<file path="src/rtl/add16_nibble_seq.sv">
// Nibble-serial adder: one shared 4-bit add stage, LS nibble first, IDLE/RUN/DONE FSM.
// Optional subtract support (op port, a - b) is enabled by defining SUB16_EN.
module add16_nibble_seq #(
  parameter int NIBBLES = 4
) (
  input  logic                 clk,
  input  logic                 rst_n,
  input  logic                 start,
  input  logic [4*NIBBLES-1:0] a,
  input  logic [4*NIBBLES-1:0] b,
  input  logic                 cin,
`ifdef SUB16_EN
  input  logic                 op,
`endif
  output logic                 busy,
  output logic                 done,
  output logic [4*NIBBLES-1:0] sum,
  output logic                 cout
);

  localparam int W     = 4 * NIBBLES;
  localparam int IDX_W = (NIBBLES > 1) ? $clog2(NIBBLES) : 1;

  typedef enum logic [1:0] {
    S_IDLE = 2'd0,
    S_RUN  = 2'd1,
    S_DONE = 2'd2
  } state_t;

  state_t           r_state;
  state_t           w_state_next;
  logic [W-1:0]     r_a;
  logic [W-1:0]     r_b;
  logic             r_carry;
  logic [IDX_W-1:0] r_idx;
  logic [W-1:0]     r_sum;
  logic             r_cout;

  logic             w_accept;
  logic             w_last;
  logic [W-1:0]     w_b_in;
  logic             w_cin_in;
  logic [3:0]       w_a_nib;
  logic [3:0]       w_b_nib;
  logic [4:0]       w_nib_sum;

  // Subtraction is a + ~b + 1, so only the captured B and carry differ.
`ifdef SUB16_EN
  assign w_b_in   = op ? ~b   : b;
  assign w_cin_in = op ? 1'b1 : cin;
`else
  assign w_b_in   = b;
  assign w_cin_in = cin;
`endif

  assign w_accept  = start && (r_state != S_RUN);
  assign w_last    = (r_idx == IDX_W'(NIBBLES - 1));
  assign w_a_nib   = r_a[4*r_idx +: 4];
  assign w_b_nib   = r_b[4*r_idx +: 4];
  assign w_nib_sum = {1'b0, w_a_nib} + {1'b0, w_b_nib} + {4'b0000, r_carry};

  // NOTE: sequential state uses non-blocking (<=) so every register samples
  // pre-edge values; blocking here would create order-dependent races.
  always_ff @(posedge clk or negedge rst_n) begin
    if (!rst_n) r_state <= S_IDLE;
    else        r_state <= w_state_next;
  end

  // NOTE: w_state_next gets a default before the case so no path leaves it
  // unassigned, which would otherwise infer a latch.
  always_comb begin
    w_state_next = r_state;
    case (r_state)
      S_IDLE:  if (start) w_state_next = S_RUN;
      S_RUN:   if (w_last) w_state_next = S_DONE;
      S_DONE:  w_state_next = start ? S_RUN : S_IDLE;
      default: w_state_next = S_IDLE;
    endcase
  end

  // NOTE: every datapath register is async-reset so an aborted operation
  // leaves no stale carry, index or partial sum behind.
  always_ff @(posedge clk or negedge rst_n) begin
    if (!rst_n) begin
      r_a     <= '0;
      r_b     <= '0;
      r_carry <= 1'b0;
      r_idx   <= '0;
      r_sum   <= '0;
      r_cout  <= 1'b0;
    end else if (w_accept) begin
      r_a     <= a;
      r_b     <= w_b_in;
      r_carry <= w_cin_in;
      r_idx   <= '0;
      r_sum   <= '0;
      r_cout  <= 1'b0;
    end else if (r_state == S_RUN) begin
      r_sum[4*r_idx +: 4] <= w_nib_sum[3:0];
      r_carry             <= w_nib_sum[4];
      r_idx               <= r_idx + IDX_W'(1);
      if (w_last) r_cout <= w_nib_sum[4];
    end
  end

  assign busy = (r_state == S_RUN);
  assign done = (r_state == S_DONE);
  assign sum  = r_sum;
  assign cout = r_cout;

endmodule

</file>
<file path="config.mk">
export PLATFORM = asap7
export DESIGN_NAME = add16_nibble_seq
export DESIGN_NICKNAME = d
export VERILOG_FILES = /design/src/rtl/add16_nibble_seq.sv
export SDC_FILE = /design/constraint.sdc
export NUM_CORES = 1
export LEC_CHECK = 0
export BUFFER_PORTS_ARGS = -buffer_cell BUFx2_ASAP7_75t_R
export CAP_MARGIN = 20
export CORE_MARGIN = 1
export CORE_UTILIZATION = 55
export CORNER = BC
export DETAILED_ROUTE_END_ITERATION = 16
export GPL_ROUTABILITY_DRIVEN = 0
export PLACE_DENSITY = 0.8
export SETUP_SLACK_MARGIN = 50.0
export SYNTH_ARGS = -nofsm -noshare
export SYNTH_HDL_FRONTEND = slang
export SYNTH_SLANG_ARGS = --single-unit
</file>
<file path="constraint.sdc">
# times in ps, capacitances in fF
create_clock -name clk -period 810 [get_ports clk]
set_input_delay 81 -clock clk [delete_from_list [all_inputs] [get_ports clk]]
set_output_delay 81 -clock clk [all_outputs]
set_load 2 [all_outputs]
</file>
Yosys cells after proc, flatten, opt, wreduce, memory -nomap -nowiden
Cells that the tools add are included.
Widths: inputs -> output; s select.

storage, ports and cells
  register bits = 54
  input bits = 36
  output and inout port bits = 19
  word-level logic and storage cells = 41

operators by class
  add/sub/neg operators = 4
  equality and inequality tests = 6
  shift operators = 4
  multiplexer cells = 14
  reductions and logical operators = 6

operators by type and width
  operator                 number
  $neg 4->34               1
  $shift 4x34->16 const A  1
  $shiftx 4x34->16         1
  $mux 16                  2
  $shiftx 16x5->4          2
  $bwmux 16                1
  $mux 2                   4
  $mux 1                   6
  $pmux 2 s3               1
  $add 4x4->5              1
  $add 5x1->5              1
  $eq 2x2->1 const B       2
  $ne 2x1->1 const B       2
  $reduce_and 2->1         2
  $reduce_bool 2->1        2
  $add 2x1->2 const B      1
  $eq 2x1->1 const B       1
  $logic_not 2->1          1
  $ne 2x2->1 const B       1
  $logic_and 1x1->1        1

Depth between registers and ports, before layout
Gate-level depths: netlist of run 1.

  depth in word-level cells = 7
  depth in mapped cells = 13
  gate-level depth less buffers = 10

Worst setup path before layout of run 1
OpenSTA, ideal clock, no wires.

  kind = reg-to-reg
  from = reg r_idx[1]
  to = reg r_sum[15], in the netlist sum[15]
  library setup time = 5.8 ps
  arrival = 276.2 ps
  path slack = 528.0 ps
  stages on the path, launching flop included = 13
  buffers on the path = 3
  period minus slack after synthesis = 282.0 ps
  cells stage by stage = DFFASRHQNx1 > BUFx12f > BUFx3 > BUFx2 > NAND2x1 > OA211x2 > INVx1 > OA21x2 > FAx1 > OR3x1 > AND4x2 > OR3x2 > AO32x2

on the way
  longest elaborated chain between the ends = 7

RTL lines
  item                                       RTL line  text
  from (decl)                                35        logic [IDX_W-1:0] r_idx;
  from (signal assigned)                     101       r_idx <= r_idx + IDX_W'(1);
  $shiftx 16x5->4, on equally long branches  58, 59
  $add 4x4->5                                60        assign w_nib_sum = {1'b0, w_a_nib} + {1'b0, w_b_nib} + {4'b0000, r_carry};
  $add 5x1->5                                60
  $shiftx 4x34->16                           99        r_sum[4*r_idx +: 4] <= w_nib_sum[3:0];
  $bwmux 16 *                                99
  $mux 16 *                                  98        end else if (r_state == S_RUN) begin
  $mux 16 *                                  91        end else if (w_accept) begin
  to (signal, indexed assignment)            99
  to (decl)                                  36        logic [W-1:0] r_sum;

Mark *: on every way between the ends. The rest lies on a longest branch, timed or not. The select of a mux whose other input is x is not followed.
A chain may end at the register's enable or synchronous reset.

Worst setup path after layout of run 1
  from = reg r_idx[1]
  to = reg r_sum[1], in the netlist sum[1]

Same word-level chain as after synthesis.

==> flow_summary_export.csv, run 1 <==
group,metric,value,unit
sta,max-slew-margin-rel,34.0,%
synth,ys.flop_type,"DFFASRHQNx1",
sta,setup_viol,0,
sta,hold_slack,39.3,ps
synth,synth_cells,285,
critical_path,worstSetupStartpoint,"r_idx[1]",
min_path,min_from,"sum[14]",
clock_tree,htree_levels,2,
synth,yosysWarningCount,1,
synth,syn-cell-area,40.9,um^2
sta,fin_skew,3.97,ps
critical_path,cp-end-kind,"register",
synth,synth_seq_cells,54,
clock_tree,clk_pin_slew,34,ps
critical_path,path_cells,"INVx1 > AO21x1 > OA21x2 > FAx1 > INVx1 > FAx1 > OA21x2",
clock_tree,cts_made_buffers,5,
sta,tightest_slew,211,ps
sta,clock.fmax,2920,MHz
placement,io_buffer_count,54,
critical_path,cp_data_required_time,842,ps
power,seq_power_share,33.4,%
route,firstDrtPassIters,4,
synth,ys_types,30,
synth,yosysSeqAreaShare,50.1,%
route,postRouteAntennaNets,0,
route,vias,2860,
synth,async_reset_ff_share,100,%
placement,dp.cells,439,
die,die_x,10.6,um
route,routed_via_density,6.41,
critical_path,cp.arrival,374,ps
die,die_height,10.6,um
die,coreArea,71.9,um^2
sta,report.final.slew_viol_count,0,
grt,grt_pass1_wl,1260,um
clock_tree,cts.sinks,54,
power,power_leakage,21.4,nW
die,die-area,113,um^2
critical_path,max_stage_delay,130,ps
critical_path,r2r_setup_slack,468,ps
die,ios,55,
sta,finalCritPeriodShare,42.3,%
power,ir_drop,3.07,mV
sta,tns,0,ps
route,wl,762,um
synth,synth_area_leaders,"DFFASRHQNx1 50%, AO21x1 9.4%, NOR2x1 5.6%",
grt,grt_overflow,0,
flow_run,drv_cap,0,
power,comb_power_share,59.7,%
status,status,"finished clean",
placement,dp_hpwl,564,um
critical_path,critical_path_buf_inv_count,2,
finish,diodes,0,
sta,period_needed,342,ps
power,switchingPower,254,uW
synth,syn-mean-instance-area,0.143,um^2
route,drt_iter0_markers,117,
critical_path,r2r-start,"r_idx[1]",
synth,yosysTopAreaCellShare,50.1,%
clock_tree,root_buffer,"BUFx2",
clock_tree,clk_latency,42,ps
grt,grt_max_degree,55,
finish,final_nets,422,
sta,final-hold-violation-count,0,
power,p_int,347,uW
clock_tree,cts_resized,0,
clock_tree,post-cts-setup-buffer-count,0,
critical_path,crit_fanout,36,
clock_tree,hold_buffers,0,
synth,synth_most_common_cell,"DFFASRHQNx1",
finish,stdcell_count,446,
finish,post_route_cells_drive_above_1_share,26.0,%
power,swShare,42.3,%
finish,layout-area-overhead-vs-synth,17.3,%
clock_tree,cts_tree,"built",
die,start_util,56.9,%
critical_path,critical_path.top_delay_family,"flip-flops",
critical_path,cpMaxStageDelayCell,"DFFASRHQNx1",
synth,synthTopCellsByCount,"54 x DFFASRHQNx1, 44 x AO21x1, 44 x INVx1, 26 x NOR2x1, 22 x AND3x1",
clock_tree,cts_buffer_depth,2,
min_path,hold_path.class,"reg2reg",
grt,grt_pass1_vias,2647,
critical_path,crit_type,"reg2reg",
power,clock_power_share,6.9,%
grt,grt_usage,8.68,%
synth,netlist.top_cell.by_area,"DFFASRHQNx1",
critical_path,cp-start-kind,"register",
sta,grt_setup_unrepaired,"no",
die,row_count,31,
power,powerDensity,12500,nW/um^2
route,routedWlPerCell,1.71,um
route,drc,0,
## kinds of logic (layout without fill, tap and decap cells)
family          Yosys count  after routing  share of synthesized area (%)
compound gates           77             77                           19.7
xor+xnor                  3              3                           1.18
fa+ha+maj                 2              2                          0.999
buf+inv                  59            105                           8.35
flops                    54             54                           50.1
other cells               1             54                          0.107
simple gates             89             89                           19.6
## routing by layer
metal,routed length (um),vias to the layer above,part of all wire (%),GRT usage (%)
M5,33,0,4.3,2.91
M4,87,38,11,3.05
M6,0,0,0,0
M2,265,1542,35,19.9
M1,-,1073,-,-
M3,374,207,49,16.9
M7,0,-,0,0
## worst register-to-register path, stage delays in order (launching register included)
cell,delay [ps]
DFFASRHQNx1,130
INVx1,37
AO21x1,25
OA21x2,19
FAx1,25
INVx1,15
FAx1,56
OA21x2,26
## per-stage QoR
| stage | total power, mW | worst slack [ps] | utilization, % | area, um^2 |
|---|---|---|---|---|
| global route | 0.623 | 455 | 66.7 | 48.0 |
| finish | 0.602 | 468 | 66.7 | 48.0 |
| CTS | 0.601 | 468 | 66.7 | 48.0 |
| detailed placement | 0.563 | 469 | 66.0 | 47.5 |
| floorplan | 0.517 | 528 | - | 43.2 |
| global placement | 0.557 | 479 | 66.0 | 47.5 |
## cells in the final DEF, fill, tap and decap left out, drive strengths merged
cell / Yosys / final
AND2: 7 / 7
AND3: 22 / 22
AND4: 1 / 1
AO21: 44 / 44
AO22: 3 / 3
AO31: 3 / 3
AO32: 2 / 2
BUF: 15 / 61
DFFASRHQN: 54 / 54
FA: 2 / 2
INV: 44 / 44
NAND2: 18 / 18
NOR2: 26 / 26
OA21: 5 / 5
OA211: 14 / 14
OAI21: 5 / 5
OAI22: 1 / 1
OR2: 3 / 3
OR3: 10 / 10
OR4: 2 / 2
TIEHI: 1 / 54
XNOR2: 1 / 1
XOR2: 2 / 2
## final timing paths
path	endpoint	depth (start not counted)
worst max-delay path	sum[1]	7
worst max register to register	sum[1]	7
worst min register to register	sum[14]	1
max in group asynchronous	r_carry	1
min in group asynchronous	r_b[2]	1
worst min-delay path	sum[14]	1
## sequential cells by signal, indices dropped and copies added (netlist names)
signal / cells
r_a: 16
sum: 16
r_idx: 2
r_carry: 1
cout: 1
r_b: 16
r_state: 2
## power groups by stage
stage	Combinational [mW]	Sequential (mW)	Clock, mW
after detailed placement	0.358	0.204	0
after floorplan	0.328	0.189	0
final	0.359	0.201	0.0415
after global routing	0.375	0.205	0.0442
after CTS	0.359	0.201	0.0413
after global placement	0.354	0.204	0
## layout make-up
cell class / instances / area (um^2)
fill: 402 / 23.9
sequential: 54 / 20.5
multi-input combinational: 171 / 17.0
timing repair buffer: 54 / 3.94
tie: 54 / 2.36
inverter: 44 / 1.92
tap: 62 / 1.81
clock buffer: 7 / 0.510
Note: power is estimated with default switching activity, not from simulation.
==> run 2, diff against run 1 <==
==> constraint.sdc (replaced) <==
# times in ps, capacitances in fF
create_clock -name clk -period 320 [get_ports clk]
set_input_delay 32 -clock clk [delete_from_list [all_inputs] [get_ports clk]]
set_output_delay 32 -clock clk [all_outputs]
set_load 2 [all_outputs]
==> run 2 against run 1 <==
  * Final area up 4.4%
  * Count of clock-buffer cells in the layout rose by 1
  * Largest power group unchanged
  * Cell count up 5.4%
  * Combinational power rose to 2.6 times the previous value
  * Largest cell class unchanged
  * Wire length increased by 3.0%
  * Sequential cell count stayed put
  * Maximum frequency up 30%
  * Critical path depth did not move
  * Worst setup slack lost 410 ps
==> flow_summary_export.csv, run 2 (synthesis gave the netlist of run 1 again) <==
group,metric,value,unit
route,top_layer_used,"M5",
sta,clock.fmax,3810,MHz
finish,layout_common_cells,"77 x BUFx2, 54 x DFFASRHQNx1, 54 x TIEHIx1, 44 x INVx1, 44 x AO21x1",
sta,max-slew-margin-rel,46.2,%
route,drt-m2-wl,273,um
die,coreArea,71.9,um^2
grt,grt_pass1_vias,2717,
power,powerDensity,31300,nW/um^2
critical_path,cp-start-kind,"register",
route,vias,2890,
grt,grt_overflow,0,
critical_path,cp.arrival,291,ps
finish,post_route_cells_drive_above_1_share,30.4,%
finish,seqCellArea,20.5,um^2
clock_tree,cts_resized,0,
sta,grt_setup_unrepaired,"no",
sta,tightest_slew,172,ps
critical_path,cpMaxStageDelayCell,"DFFASRHQNx1",
grt,grt_max_degree,55,
finish,layout-area-overhead-vs-synth,22.5,%
finish,multi_input_area,17.0,um^2
status,status,"finished clean",
die,die-area,113,um^2
die,row_count,31,
finish,n_fill_cell,390,
die,ios,55,
route,wl,785,um
route,drc,0,
critical_path,max_stage_delay,67,ps
clock_tree,cts_made_buffers,5,
sta,setup_viol,0,
critical_path,path_cells,"AND2x2 > AO21x1 > OA21x2 > FAx1 > INVx1 > FAx1 > OA21x2",
min_path,hold_path.class,"in2reg",
clock_tree,cts_buffer_depth,2,
route,firstDrtPassIters,4,
route,routed_via_density,6.15,
sta,period_needed,262,ps
route,postRouteAntennaNets,0,
placement,dp_hpwl,592,um
sta,fin_skew,5.14,ps
placement,io_buffer_count,54,
critical_path,cp_data_required_time,349,ps
clock_tree,root_buffer,"BUFx2",
route,drt_iter0_markers,91,
die,start_util,56.9,%
die,die_x,10.6,um
finish,layout_commonest_cell,"BUFx2",
critical_path,crit_type,"reg2reg",
critical_path,crit_fanout,9,
power,power,1.57,mW
route,routedWlPerCell,1.67,um
power,power_leakage,23.0,nW
route,routed-wl-m4,89,um
finish,final_nets,445,
critical_path,cp-end-kind,"register",
clock_tree,clk_latency,43,ps
die,die_height,10.6,um
route,wl_m3,395,um
sta,final-hold-violation-count,0,
power,ir_drop,7.87,mV
grt,grt_usage,8.95,%
clock_tree,cts.sinks,54,
clock_tree,htree_levels,2,
sta,finalCritPeriodShare,82.0,%
sta,tns,0,ps
finish,diodes,0,
grt,grt_pass1_wl,1290,um
clock_tree,cts_tree,"built",
flow_run,drv_cap,0,
sta,report.final.slew_viol_count,0,
clock_tree,clk_pin_slew,34,ps
==> run 2: changes by cell type in the layout (fill, tap and decap cells not counted) <==
cell | before | now
BUFx2 | 61 | 77
BUFx3 | 0 | 5
BUFx8 | 0 | 3
==> run 2: final timing paths <==
| path | depth (start not counted) | from | slack [ps] | end |
|---|---|---|---|---|
| setup / recovery | 7 | r_idx[1] | 58 | sum[1] |
| max in group asynchronous | 1 | rst_n | 267 | sum[1] |
| setup reg to reg | 7 | r_idx[1] | 58 | sum[1] |
| hold / removal | 3 | b[14] | 7 | r_b[14] |
| hold reg to reg | 1 | sum[14] | 39 | sum[14] |
| min in group asynchronous | 1 | rst_n | 17 | r_a[2] |
==> run 2: timing repair <==
action,4_1_cts,5_1_grt
hold endpoints to repair,18,0
hold buffers,18,0
endpoints found under the setup margin,2,0
setup buffers,1,0
==> run 2: cell type report <==
type	count	area share (%)
Tie cell	54	4.71
Tap cell	62	3.61
Clock buffer	8	1.78
Multi-Input combinational cell	171	33.8
Timing Repair Buffer	77	11.4
Inverter	44	3.84
Sequential cell	54	40.9
==> run 2: per-layer routing <==
layer | vias up | track usage (%)
M6 | 0 | 0
M3 | 197 | 18.3
M5 | 0 | 2.30
M2 | 1539 | 20.1
M4 | 34 | 2.98
M7 | - | 0
M1 | 1120 | -
==> run 2: metrics by stage <==
step | cell area, um^2 | instances | hold slack (ps) | setup WS [ps] | utilization (%)
2_1_floorplan | 43.3 | 338 | 15.1 | 50.0 | -
3_3_place_gp | 47.8 | 443 | 38.9 | 57.4 | 66.5
3_5_place_dp | 47.8 | 443 | 39.4 | 51.1 | 66.5
4_1_cts | 50.1 | 470 | 7.03 | 57.5 | 69.7
5_1_grt | 50.1 | 470 | 5.30 | 50.6 | 69.7
6_report | 50.1 | 470 | 7.26 | 57.7 | 69.7
==> run 2: worst max-delay path: cells and delay by family (launching register included) <==
family | cells | cell delay [ps]
AO/OA/AOI/OAI | 3 | 61
adder cells (fa/ha/maj) | 2 | 81
flip-flops | 1 | 67
buffers and inverters | 1 | 15
AND/OR/NAND/NOR | 1 | 26
==> run 2: power by group <==
part           internal (mW)  switching, mW  total, mW  leakage, nW
clock network         0.0638         0.0772      0.141        0.674
registers              0.410         0.0788      0.488         6.06
logic                  0.445          0.492      0.938         16.2
==> run 3, diff against run 2 <==
==> constraint.sdc (replaced) <==
# times in ps, capacitances in fF
create_clock -name clk -period 250 [get_ports clk]
set_input_delay 25 -clock clk [delete_from_list [all_inputs] [get_ports clk]]
set_output_delay 25 -clock clk [all_outputs]
set_load 2 [all_outputs]
==> run 3 against run 2 <==
  * The flow now finishes with violations (negative setup slack)
  * Combinational power is 39% higher
  * Final area is 4.5% higher
  * Sequential cell count stayed put
  * Die area stayed put
  * Maximum frequency is 3.5% higher
  * First-iteration DRC count is 26% higher
==> flow_summary_export.csv, run 3 (synthesis gave the netlist of run 1 again) <==
group,metric,value,unit
sta,setup_ws,-3.41,ps
sta,tns,-9.91,ps
finish,layout_common_cells,"96 x BUFx2, 54 x DFFASRHQNx1, 54 x TIEHIx1, 44 x INVx1, 44 x AO21x1",
sta,clock.fmax,3950,MHz
placement,dp_hpwl,592,um
clock_tree,cts_made_buffers,5,
clock_tree,root_buffer,"BUFx2",
clock_tree,cts_tree,"built",
critical_path,crit_fanout,9,
min_path,hold_path.class,"in2reg",
sta,fin_skew,5.88,ps
route,routedWlPerCell,1.64,um
critical_path,cp-end-kind,"register",
grt,grt_usage,9.10,%
die,row_count,31,
critical_path,critical_path_buf_inv_count,2,
critical_path,cp.arrival,284,ps
finish,final_area,52.4,um^2
die,ios,55,
sta,report.final.slew_viol_count,0,
power,seq_power_share,29.8,%
power,switchingPower,861,uW
route,postRouteAntennaNets,0,
placement,dp_slack,-6.12,ps
power,power_leakage,24.7,nW
grt,grt_overflow,0,
route,drt_iter0_markers,115,
finish,post_route_cells_drive_above_1_share,34.9,%
grt,grt_max_degree,55,
die,die_x,10.6,um
route,firstDrtPassIters,4,
clock_tree,cts.sinks,54,
finish,diodes,0,
route,drc,0,
sta,grt_setup_unrepaired,"yes",
route,wl,815,um
status,violations,"negative setup slack",
power,comb_power_share,62.8,%
sta,tightest_slew,176,ps
die,die_height,10.6,um
sta,finalCritPeriodShare,101,%
grt,use_m2,19.7,%
die,coreArea,71.9,um^2
sta,hold_slack,1.38,ps
critical_path,crit_type,"reg2reg",
sta,final-hold-violation-count,0,
grt,grt_busiest_layer,"M2",
route,routed_via_density,6.16,
power,swShare,41.4,%
grt,grt_pass1_wl,1300,um
finish,final_nets,472,
power,clock_power_share,7.4,%
die,start_util,56.9,%
critical_path,cp-start-kind,"register",
critical_path,cp_data_required_time,281,ps
status,status,"complete, but fails checks",
critical_path,max_stage_delay,52,ps
power,ir_drop,9.22,mV
grt,grt_util_m4,2.72,%
critical_path,critical_path.top_delay_family,"compound AO/OA/AOI/OAI gates",
finish,layout-area-overhead-vs-synth,28.1,%
sta,period_needed,253,ps
placement,dpl_cell_area,48.4,um^2
sta,setup_viol,7,
finish,layout_commonest_cell,"BUFx2",
clock_tree,clk_pin_slew,38,ps
route,vias,3062,
finish,fin_util,72.9,%
power,p_int,1.22,mW
critical_path,crit_top_cell,"FAx1",
placement,io_buffer_count,54,
clock_tree,clk_latency,44,ps
clock_tree,htree_levels,2,
flow_run,drv_cap,0,
critical_path,cpMaxStageDelayCell,"DFFASRHQNx1",
critical_path,path_cells,"BUFx6f > AND2x4 > AO21x1 > OA21x2 > FAx1 > INVx1 > FAx1 > AND2x2 > OR3x1 > AO32x1",
grt,m3_usage,19.4,%
clock_tree,cts_buffer_depth,2,
grt,grt_pass1_vias,2830,
die,die-area,113,um^2
power,powerDensity,39700,nW/um^2
sta,max-slew-margin-rel,45.1,%
run 3: changes by cell type in the layout (fill, tap and decap cells not counted), sizes merged:
cell / before / now
BUF: 85 / 110
INV: 44 / 46
run 3: repair_timing:
item                                    4_1_cts  5_1_grt
hold endpoints to repair                     32        5
setup buffers                                 4        0
gates resized for setup                       1        3
endpoints found under the setup margin       18       47
hold buffers                                 32        5
pin swaps                                     4        1
run 3: power by group through the flow:
stage	sequential, mW	clock (mW)	combinational, mW
3_3_place_gp	0.626	0	1.21
6_report	0.619	0.155	1.30
4_1_cts	0.618	0.155	1.29
5_1_grt	0.626	0.162	1.36
3_5_place_dp	0.627	0	1.22
2_1_floorplan	0.612	0	1.08
run 3: routing by layer:
metal | up-vias | wire length (um)
M1 | 1174 | -
M2 | 1652 | 283
M3 | 200 | 425
M4 | 36 | 74
M5 | 0 | 32
M6 | 0 | 0
M7 | - | 0
run 3: area by class of cell:
class | instances | area, um^2
tie cells | 54 | 2.36
repair buffers | 104 | 7.98
well taps | 62 | 1.81
clock buffers | 6 | 0.539
multi-input cells | 171 | 17.1
fillers | 381 | 19.5
flip-flops and latches | 54 | 20.5
clock inverters | 2 | 0.146
inverters | 44 | 1.92
run 3: path summary, 6_finish.rpt:
kind,from,end,slack (ps),depth (start not counted)
setup / recovery,r_idx[1],cout,-3,10
hold / removal,a[0],r_a[0],1,3
setup reg to reg,r_idx[1],cout,-3,10
hold reg to reg,sum[14],sum[14],39,1
max in group asynchronous,rst_n,r_state[1],202,1
min in group asynchronous,rst_n,r_b[6],9,1
run 3: metrics by stage:
stage / total power [mW] / std cells
6_report: 2.08 / 497
5_1_grt: 2.14 / 497
4_1_cts: 2.06 / 492
3_5_place_dp: 1.85 / 448
3_3_place_gp: 1.83 / 448
2_1_floorplan: 1.69 / 338
run 3: worst reg2reg max path: cells and delay by family (launching register included):
family / cells / stage delay (ps)
buffers and inverters: 2 / 36
adder cells (fa/ha/maj): 2 / 50
AND/OR/NAND/NOR: 3 / 49
AO/OA/AOI/OAI: 3 / 53
flip-flops: 1 / 52
